$ cat src/rtl/serial_adder.sv
// rtl/serial_adder.sv - bit-serial adder/subtractor with start/busy/done handshake
module serial_adder #(
  parameter int WIDTH          = 8,
  parameter int BITS_PER_CYCLE = 1
) (
  input  logic             clk,
  input  logic             rst,
  input  logic             start,
  input  logic             mode,
  input  logic [WIDTH-1:0] a,
  input  logic [WIDTH-1:0] b,
  input  logic             cin,
  output logic [WIDTH-1:0] sum,
  output logic             cout,
  output logic             overflow,
  output logic             busy,
  output logic             done
);

  localparam int B     = BITS_PER_CYCLE;
  localparam int STEPS = WIDTH / BITS_PER_CYCLE;
  localparam int CW    = (STEPS > 1) ? $clog2(STEPS) : 1;

  typedef enum logic [1:0] {
    IDLE = 2'd0,
    RUN  = 2'd1,
    DONE = 2'd2
  } state_t;

  state_t           state;
  logic [WIDTH-1:0] op_a;
  logic [WIDTH-1:0] op_b;
  logic [WIDTH-1:0] acc;
  logic             carry;
  logic [CW-1:0]    step;

  logic [B:0]       chunk;
  logic [WIDTH-1:0] chunk_ext;
  logic [WIDTH-1:0] acc_next;
  logic             msb_cin;
  logic             last;

  // One chunk of the ripple: low bits of both operands plus the carry flop,
  // with the result chunk entering the accumulator from the MSB end.
  always_comb begin
    chunk     = {1'b0, op_a[B-1:0]} + {1'b0, op_b[B-1:0]} + {{B{1'b0}}, carry};
    chunk_ext = WIDTH'(chunk[B-1:0]);
    acc_next  = (acc >> B) | (chunk_ext << (WIDTH - B));
    // Carry into the top bit of this chunk, recovered from its sum bit;
    // only meaningful on the last step where that bit is the operand MSB.
    msb_cin   = op_a[B-1] ^ op_b[B-1] ^ chunk[B-1];
    last      = (step == CW'(STEPS - 1));
  end

  // Control FSM and datapath registers; outputs are all registered here.
  always_ff @(posedge clk) begin
    if (rst) begin
      state    <= IDLE;
      op_a     <= '0;
      op_b     <= '0;
      acc      <= '0;
      carry    <= 1'b0;
      step     <= '0;
      sum      <= '0;
      cout     <= 1'b0;
      overflow <= 1'b0;
      busy     <= 1'b0;
      done     <= 1'b0;
    end else begin
      done <= 1'b0;
      case (state)
        IDLE: begin
          if (start) begin
            // Subtraction is A + ~B + 1, so invert B and force the carry.
            op_a  <= a;
            op_b  <= mode ? ~b : b;
            carry <= mode ? 1'b1 : cin;
            step  <= '0;
            busy  <= 1'b1;
            state <= RUN;
          end
        end
        RUN: begin
          op_a  <= op_a >> B;
          op_b  <= op_b >> B;
          acc   <= acc_next;
          carry <= chunk[B];
          step  <= step + 1'b1;
          if (last) begin
            sum      <= acc_next;
            cout     <= chunk[B];
            overflow <= msb_cin ^ chunk[B];
            done     <= 1'b1;
            state    <= DONE;
          end
        end
        DONE: begin
          busy  <= 1'b0;
          state <= IDLE;
        end
        default: begin
          busy  <= 1'b0;
          state <= IDLE;
        end
      endcase
    end
  end

endmodule

$ cat config.mk
export PLATFORM = ihp-sg13g2
export DESIGN_NAME = serial_adder
export DESIGN_NICKNAME = d
export VERILOG_FILES = /design/src/rtl/serial_adder.sv
export SDC_FILE = /design/constraint.sdc
export NUM_CORES = 1
export LEC_CHECK = 0
export BUFFER_PORTS_ARGS = -buffer_cell sg13g2_buf_2
export CAP_MARGIN = 20
export CORE_AREA = 25 25 130 122
export CTS_CLUSTER_DIAMETER = 50
export DETAILED_ROUTE_END_ITERATION = 6
export DIE_AREA = 0 0 155 147
export SLEW_MARGIN = 20
export SYNTH_ARGS = -nofsm -noshare
export SYNTH_HDL_FRONTEND = slang
export SYNTH_SLANG_ARGS = --single-unit
$ cat constraint.sdc
create_clock -name clk -period 1.33 [get_ports clk]
set_input_delay 0.1995 -clock clk [delete_from_list [all_inputs] [get_ports clk]]
set_output_delay 0.1995 -clock clk [all_outputs]
set_load 0.1 [all_outputs]
==> results of run 1 <==
[metrics by stage]
step           hold WS [ps]  setup slack [ps]  std cells  power (W)
3_5_place_dp            291               220        320    0.00197
3_3_place_gp            289               246        320    0.00197
5_1_grt                 141              97.8        336    0.00263
2_1_floorplan           278               440        281    0.00192
4_1_cts                 155               215        336    0.00254
6_report                157               230        336    0.00251
[cell usage in the layout, fill, tap and decap left out]
cell | Yosys | final
sg13g2_nor4_1 | 1 | 1
sg13g2_nor3_1 | 15 | 15
sg13g2_dfrbpq_1 | 41 | 41
sg13g2_nor2_1 | 45 | 45
sg13g2_buf_4 | 1 | 9
sg13g2_a21oi_1 | 15 | 15
sg13g2_inv_1 | 15 | 22
sg13g2_nand4_1 | 2 | 2
sg13g2_nand2b_1 | 5 | 5
sg13g2_nand2_1 | 25 | 25
sg13g2_xnor2_1 | 9 | 9
sg13g2_a22oi_1 | 17 | 17
sg13g2_a21oi_2 | 7 | 7
sg13g2_tiehi | 1 | 41
sg13g2_nor3_2 | 2 | 2
sg13g2_buf_2 | 5 | 33
sg13g2_o21ai_1 | 3 | 3
sg13g2_buf_1 | 8 | 22
sg13g2_nor2b_2 | 1 | 1
sg13g2_nor2b_1 | 5 | 5
sg13g2_a221oi_1 | 1 | 1
sg13g2_nand2_2 | 7 | 7
sg13g2_xor2_1 | 1 | 1
sg13g2_or2_1 | 4 | 4
sg13g2_nor2_2 | 2 | 2
sg13g2_mux2_1 | 1 | 1
[layout make-up]
cell class | count | area share
clock inverters | 7 | 0.00830
tie cells | 41 | 0.0648
repair buffers | 55 | 0.100
inverters | 15 | 0.0178
clock buffers | 9 | 0.0285
multi-input cells | 168 | 0.343
flip-flops and latches | 41 | 0.438
[flip-flops by register name, indices dropped and copies added (netlist names)]
register and cells:
acc 7, step 3, op_a 8, sum 8
overflow 1, op_b 8, cout 1, carry 1
busy 1, done 1, state 2
[power by group]
part           total (W)  internal, W  switching (W)
clock           0.000560     0.000264       0.000296
combinational   0.000202    0.0000851       0.000117
sequential       0.00175      0.00173      0.0000248
[routing by layer]
layer,vias to the layer above,wire (um),track usage
Metal4,0,57,0
Metal2,725,3750,0.113
Metal3,13,2590,0.0611
Metal1,965,-,-
Metal5,-,0,0
[worst min path at each step]
stage | start | endpoint | depth (start not counted) | slack, ps
2_1_floorplan | acc[1]$_SDFFE_PP0P_ | acc[1]$_SDFFE_PP0P_ | 2 | 280
3_3_place_gp | acc[1]$_SDFFE_PP0P_ | acc[1]$_SDFFE_PP0P_ | 2 | 290
3_5_place_dp | sum[4]$_SDFFE_PP0P_ | sum[4]$_SDFFE_PP0P_ | 2 | 290
4_1_cts | rst | op_a[7]$_SDFFE_PP0P_ | 2 | 150
5_1_grt | rst | op_a[7]$_SDFFE_PP0P_ | 2 | 140
6_report | rst | op_a[7]$_SDFFE_PP0P_ | 2 | 160
[logic make-up (layout without fill, tap and decap cells)]
group                  after synthesis  count (layout)
other                                1              41
AO/OA/AOI/OAI                       43              43
AND/OR/NAND/NOR                    114             114
flip-flops                          41              41
buffers and inverters               31              86
XOR/XNOR                            10              10
multiplexers                         1               1
[critical path, stage by stage (launching register included)]
cell	delay [ps]
sg13g2_dfrbpq_1	240
sg13g2_nand4_1	200
sg13g2_or2_1	210
sg13g2_buf_1	200
sg13g2_nand2_2	80
sg13g2_a21oi_2	60
==> flow_summary.ini, run 1 <==
[timing]
tightestPinTransition_ps = 224
finalSetupTns_ps = 0
min_period_over_period = 0.827
final-max-slew-violation-count = 0
clock.fmax_mhz = 909
hold_violations = 0
final_critical_period_ps = 1100
clock_skew_ps = 4.07
fanout_violations = 0
timing.slew.headroom = 0.911
grt_setup_unrepaired = false
timing.final.setup_violations = 0

[grt]
pin_count_of_the_biggest_net_entering_global_routing = 9
antenna_found_initial = 0
grt_use_total = 0.0420
overflow = 0
grt_pass1_vias = 1819
global_route_wire_length_before_repair_mm = 10.7

[synthesis]
yosysUniqueCellTypes = 27
ys.warnings.count = 1
combined_area_of_all_synthesized_cells_mm2 = 0.00384
synth_flop_cell = sg13g2_dfrbpq_1
synth_largest_area_cell = sg13g2_dfrbpq_1
synth_compound_gate_area_share = 0.121
synthXorXnorAreaFrac = 0.0378
synth-seq-area-share = 0.523
synth.area.top_cells = sg13g2_dfrbpq_1 (52%), sg13g2_nor2_1 (8.5%), sg13g2_a22oi_1 (4.8%)
most_instantiated_cells_after_synthesis = sg13g2_nor2_1 (45), sg13g2_dfrbpq_1 (41), sg13g2_nand2_1 (25)
synth_most_common_cell = sg13g2_nor2_1
postSynthCellCount = 241
post_synth_and_or_nand_nor_area_fraction = 0.247
postSynthAreaPerCell_um2 = 15.9
synth.top_cell.area_share = 0.523
main_combinational_cell_family_by_area_after_synthesis = simple AND/OR/NAND/NOR gates
synth_mux_area_frac = 0.00473
synth.ff_latch_count = 41

[routing]
route.vias.total = 1703
detail_route.iter0.violations = 45
antenna_left = 0
vias_per_cell = 5.07
totalWireLength_mm = 6.40
routedWlPerCell_um = 19.0
post-route-drc-count = 0
firstDrtPassIters = 4

[floorplanning]
total_number_of_tap_cells = 0
initial_utilization = 0.390
die-width_um = 155
die_area_mm2 = 0.0228
die-height_um = 147
fp-row-count = 25
placeableCoreArea_mm2 = 0.00984
ios = 33

[cts]
cts_tree = built
cts.reportedPaths.clkPinSlew_ps = 40
ctsHoldBuffers = 0
clk_latency_ps = 240
clock-root-buffer = sg13g2_buf_4
clock_tree.htree_level_count = 3
cts_inserted_buffers = 9
postCtsResizedCells = 0
max-clock-path-buffers = 2
postCtsSetupBuffers = 0
clock_sinks = 41

[worst_setup_path]
timing.setup.critical_path_class = register to register
timing.rr.end = sum[2]$_SDFFE_PP0P_
worst_ep_required_time_ps = 1450
reg2reg_launch_point = step[0]$_SDFFE_PP0P_
timing.critical_path.to = sum[2]$_SDFFE_PP0P_
critical_path.max_fanout = 8
worst-r2r-cell-count = 5
critPathCaptureType = register
arrival_ps = 1220
critical_path.startpoint_type = register
setup.worst_path.start = step[0]$_SDFFE_PP0P_
worst-r2r-setup-slack_ps = 230

[cells_and_area]
multi_input_area_mm2 = 0.00157
regArea_mm2 = 0.00201
drive_above_1_share = 0.182
num-nets-final = 352
final_core_util = 0.466
antenna_cells_inserted = 0
final_layout_fill_cell_count = 634
layout.cell_area.non_filler_mm2 = 0.00459
area_growth_syn_to_layout_pct = 19.6

[place]
post-dp-hpwl_mm = 5.02
placement.io_buffers = 32
placed_area_mm2 = 0.00442
finalWeightedCongestion = 0.479

[run_status]
outcome = finished clean

[power]
worst_ir_drop_vdd_mv = 6.09
power-per-cell-area_mw_per_mm2 = 548
total_leakage_power_nw = 337

[min_path]
hold_path.class = input port to register

[flow_run]
maxCapViolations = 0
Power figures use the tool's default switching activity.
==> run 2, diff against run 1 <==
==> constraint.sdc (replaced) <==
create_clock -name clk -period 1.14 [get_ports clk]
set_input_delay 0.171 -clock clk [delete_from_list [all_inputs] [get_ports clk]]
set_output_delay 0.171 -clock clk [all_outputs]
set_load 0.1 [all_outputs]
==> run 2 against run 1 <==
Critical path depth unchanged. Combinational power up 21%. Final cell count up 2.1%. Clock power up 15%. Sequential share of layout area down 0.70 points. Flip-flop and latch count unchanged. Non-clock buffer count up 7. Largest cell class unchanged.
==> flow_summary.ini, run 2 (same netlist as run 1, synthesis figures left out) <==
[run_status]
outcome = finished clean

[grt]
pin_count_of_the_biggest_net_entering_global_routing = 9
global_route_wire_length_before_repair_mm = 10.9
grt_use_total = 0.0426
grt_pass1_vias = 1837
antenna_found_initial = 0
overflow = 0

[routing]
totalWireLength_mm = 6.47
firstDrtPassIters = 4
post-route-drc-count = 0
detail_route.iter0.violations = 97
antenna_left = 0
route.vias.total = 1714
vias_per_cell = 5.00
routedWlPerCell_um = 18.9

[floorplanning]
die_area_mm2 = 0.0228
fp-row-count = 25
die-width_um = 155
total_number_of_tap_cells = 0
initial_utilization = 0.390
placeableCoreArea_mm2 = 0.00984
ios = 33
die-height_um = 147

[timing]
tightestPinTransition_ps = 217
grt_setup_unrepaired = false
finalSetupTns_ps = 0
min_period_over_period = 0.899
final-max-slew-violation-count = 0
timing.final.setup_violations = 0
hold_violations = 0
fanout_violations = 0
final_critical_period_ps = 1030
timing.slew.headroom = 0.914
clock.fmax_mhz = 975
worst_slack_ps = 115
clock_skew_ps = 2.05

[power]
total_leakage_power_nw = 336
power-per-cell-area_mw_per_mm2 = 629
worst_ir_drop_vdd_mv = 4.07

[place]
dp_worst_setup_slack_ps = 96.1
placed_area_mm2 = 0.00448
post-dp-hpwl_mm = 5.02
finalWeightedCongestion = 0.478
placement.io_buffers = 32

[cells_and_area]
num-nets-final = 359
layout.cell_area.non_filler_mm2 = 0.00466
leading_cell_types_in_the_layout_fill_and_taps_excluded = sg13g2_nor2_1 (45), sg13g2_dfrbpq_1 (41), sg13g2_tiehi (41)
drive_above_1_share = 0.192
final_layout_fill_cell_count = 617
mostFrequentLayoutCell = sg13g2_nor2_1
antenna_cells_inserted = 0
registers_with_the_most_flip_flops = op_a (8), op_b (8), sum (8)
area_growth_syn_to_layout_pct = 21.6

[worst_setup_path]
critical_path.startpoint_type = register
arrival_ps = 1140
critical_path.max_stage_delay_ps = 250
worst_path_max_delay_cell = sg13g2_dfrbpq_1
worst_ep_required_time_ps = 1250
worstPathCellList = nand4_1 -> or2_1 -> buf_2 -> nand2_1 -> a21oi_1
critPathCaptureType = register
critical_path.max_fanout = 8
timing.setup.critical_path_class = register to register

[flow_run]
maxCapViolations = 0

[cts]
cts.reportedPaths.clkPinSlew_ps = 40
cts_inserted_buffers = 9
clock_sinks = 41
cts_tree = built
clock-root-buffer = sg13g2_buf_4
max-clock-path-buffers = 2
ctsHoldBuffers = 0
clock_tree.htree_level_count = 3
clk_latency_ps = 230

[min_path]
hold_path.class = input port to register
==> run 2: what timing repair did <==
item	4_1_cts	5_1_grt
endpoints found under the setup margin	0	7
setup buffers	0	2
resized for setup	0	0
==> run 2: critical path: cells and delay by family, from the launching register on <==
kind | cells | cell delay [ps]
and+or+nand+nor | 3 | 440
DFF | 1 | 250
buffers and inverters | 1 | 160
AOI/OAI and AO/OA | 1 | 60
==> run 2: power by group <==
part           internal (W)  total, W  switching (W)
Combinational      0.000104  0.000245       0.000142
Clock              0.000308  0.000646       0.000338
Sequential          0.00201   0.00204      0.0000278
Total               0.00243   0.00293       0.000507
==> run 2: through the flow <==
step / total power [W] / hold slack [ps] / util / instances
detailed placement: 0.00231 / 290 / 0.455 / 325
global placement: 0.00231 / 286 / 0.455 / 325
floorplan: 0.00224 / 278 / - / 281
finish: 0.00293 / 116 / 0.474 / 343
global route: 0.00307 / 107 / 0.474 / 343
CTS: 0.00296 / 113 / 0.472 / 341
==> run 2: final cells by class <==
| type | instances | area, um^2 | area share |
|---|---|---|---|
| clock buffer | 9 | 131 | 0.0280 |
| clock inverter | 7 | 38.1 | 0.00817 |
| inverter | 15 | 81.6 | 0.0175 |
| multi-input combinational | 168 | 1570 | 0.338 |
| sequential | 41 | 2010 | 0.431 |
| tie | 41 | 298 | 0.0638 |
| timing repair buffer | 62 | 533 | 0.114 |
==> run 2: metal layers <==
layer   global-route usage  wire length (um)
Metal5                   0                 0
Metal4                   0                80
Metal3              0.0629              2600
Metal2               0.113              3780
==> run 2: path summary, 6_finish.rpt <==
check,from,end,slack (ps),cells past startpoint
max,step[0]$_SDFFE_PP0P_,sum[3]$_SDFFE_PP0P_,110,5
min reg2reg,sum[0]$_SDFFE_PP0P_,sum[0]$_SDFFE_PP0P_,300,2
min,rst,sum[1]$_SDFFE_PP0P_,120,2
max reg2reg,step[0]$_SDFFE_PP0P_,sum[3]$_SDFFE_PP0P_,110,5
==> run 3, diff against run 2 <==
--- a/config.mk
+++ b/config.mk
@@ -7,10 +7,11 @@
 export LEC_CHECK = 0
 export BUFFER_PORTS_ARGS = -buffer_cell sg13g2_buf_2
 export CAP_MARGIN = 20
-export CORE_AREA = 25 25 130 122
+export CORE_AREA = 25 25 96 168
+export CTS_BUF_LIST = sg13g2_buf_4 sg13g2_buf_8
 export CTS_CLUSTER_DIAMETER = 50
 export DETAILED_ROUTE_END_ITERATION = 6
-export DIE_AREA = 0 0 155 147
+export DIE_AREA = 0 0 121 193
 export SLEW_MARGIN = 20
 export SYNTH_ARGS = -nofsm -noshare
 export SYNTH_HDL_FRONTEND = slang
==> run 3 against run 2 <==
Worst hold slack gained 60 ps. Register-to-register slack is essentially flat. Critical path depth grew 1. Routed wire length grew 9.7%. Total power grew 12%. Fmax grew 0.48%. Clock skew grew 0.77 ps. Count of clock-buffer cells in the layout is the same. Critical path type unchanged. Critical endpoint is now op_a[1]$_SDFFE_PP0P_.
==> flow_summary.ini, run 3 (same netlist as run 1, synthesis figures left out) <==
[timing]
hold_violations = 0
finalSetupTns_ps = 0
timing.final.setup_violations = 0
tightestPinTransition_ps = 225
worst_slack_ps = 120
grt_setup_unrepaired = false
final-max-slew-violation-count = 0
final_critical_period_ps = 1020
clock_skew_ps = 2.82
min_period_over_period = 0.895
fin_hold_ws_ps = 176
clock.fmax_mhz = 980
fanout_violations = 0
timing.slew.headroom = 0.910

[cts]
cts_inserted_buffers = 9
clk_latency_ps = 170
ctsHoldBuffers = 0
postCtsSetupBuffers = 0
cts.reportedPaths.clkPinSlew_ps = 30
clock_tree.htree_level_count = 3
max-clock-path-buffers = 2
cts_tree = built
clock-root-buffer = sg13g2_buf_8
postCtsResizedCells = 0
clock_sinks = 41

[routing]
antenna_left = 0
totalWireLength_mm = 7.09
route.vias.total = 1777
post-route-drc-count = 0
detail_route.iter0.violations = 102
routedWlPerCell_um = 20.9
firstDrtPassIters = 4
vias_per_cell = 5.23

[floorplanning]
placeableCoreArea_mm2 = 0.00987
fp-row-count = 37
die_area_mm2 = 0.0234
ios = 33
initial_utilization = 0.389
die-width_um = 121
die-height_um = 193
total_number_of_tap_cells = 0

[min_path]
hold_path.class = input port to register

[worst_setup_path]
timing.critical_path.buf_inv = 2
critical_path.max_stage_delay_ps = 220
critical_path.startpoint_type = register
timing.setup.critical_path_class = register to register
critical-path-top-delay-family = buffers and inverters
worst_path_most_repeated_cell = sg13g2_nor2_1
worst_path_max_delay_cell = sg13g2_dfrbpq_1
arrival_ps = 1060
critical_path.max_fanout = 8
worst_ep_required_time_ps = 1180
critPathCaptureType = register
worstPathCellList = buf_1 -> nor2_1 -> nor2_1 -> buf_1 -> nor2_1 -> nor3_1

[grt]
overflow = 0
grt_pass1_vias = 1763
pin_count_of_the_biggest_net_entering_global_routing = 9
global_route_wire_length_before_repair_mm = 11.3
grt_use_total = 0.0455
antenna_found_initial = 0

[power]
power-per-cell-area_mw_per_mm2 = 700
total_leakage_power_nw = 338
worst_ir_drop_vdd_mv = 4.52

[cells_and_area]
drive_above_1_share = 0.191
final_layout_fill_cell_count = 609
registers_with_the_most_flip_flops = op_a (8), op_b (8), sum (8)
area_growth_syn_to_layout_pct = 22.8
regArea_mm2 = 0.00201
multi_input_area_mm2 = 0.00157
num-nets-final = 356
antenna_cells_inserted = 0
leading_cell_types_in_the_layout_fill_and_taps_excluded = sg13g2_nor2_1 (45), sg13g2_dfrbpq_1 (41), sg13g2_tiehi (41)
mostFrequentLayoutCell = sg13g2_nor2_1

[place]
placement.io_buffers = 32
post-dp-hpwl_mm = 5.68
dp_worst_setup_slack_ps = 125
finalWeightedCongestion = 0.518

[flow_run]
maxCapViolations = 0

[run_status]
outcome = finished clean
run 3: cell count changes in the layout (fill, tap and decap cells not counted):
cell / change
sg13g2_buf_4: -8
sg13g2_buf_8: +8
sg13g2_buf_1: -2
sg13g2_buf_2: -1
run 3: final timing paths:
check	cells after the start	slack, ps	startpoint	to
max	6	120	state[0]$_SDFFE_PP0P_	op_a[1]$_SDFFE_PP0P_
min	2	180	rst	busy$_SDFFE_PP0P_
max reg2reg	6	120	state[0]$_SDFFE_PP0P_	op_a[1]$_SDFFE_PP0P_
min reg2reg	2	300	sum[0]$_SDFFE_PP0P_	sum[0]$_SDFFE_PP0P_
run 3: per-layer routing:
metal / GRT usage / routed length, um
Metal2: 0.132 / 4330
Metal3: 0.0577 / 2600
Metal4: 0.000813 / 158
Metal5: 0 / 0
run 3: area by class of cell:
class	count	area share
clock inverters	7	0.00808
repair buffers	59	0.106
flip-flops and latches	41	0.426
clock buffers	9	0.0450
multi-input cells	168	0.334
inverters	15	0.0173
tie cells	41	0.0631
run 3: where the power goes:
group	switching [W]	internal [W]
logic	0.000146	0.000102
clock network	0.000403	0.000598
registers	0.0000285	0.00202
run 3: metrics by stage:
stage	instances	area, um^2	utilization	power [W]
final	340	4710	0.478	0.00330
after global routing	340	4710	0.478	0.00342
after CTS	340	4710	0.478	0.00333
after detailed placement	324	4460	0.452	0.00231
after global placement	324	4460	0.452	0.00231
after floorplan	281	4130	-	0.00224
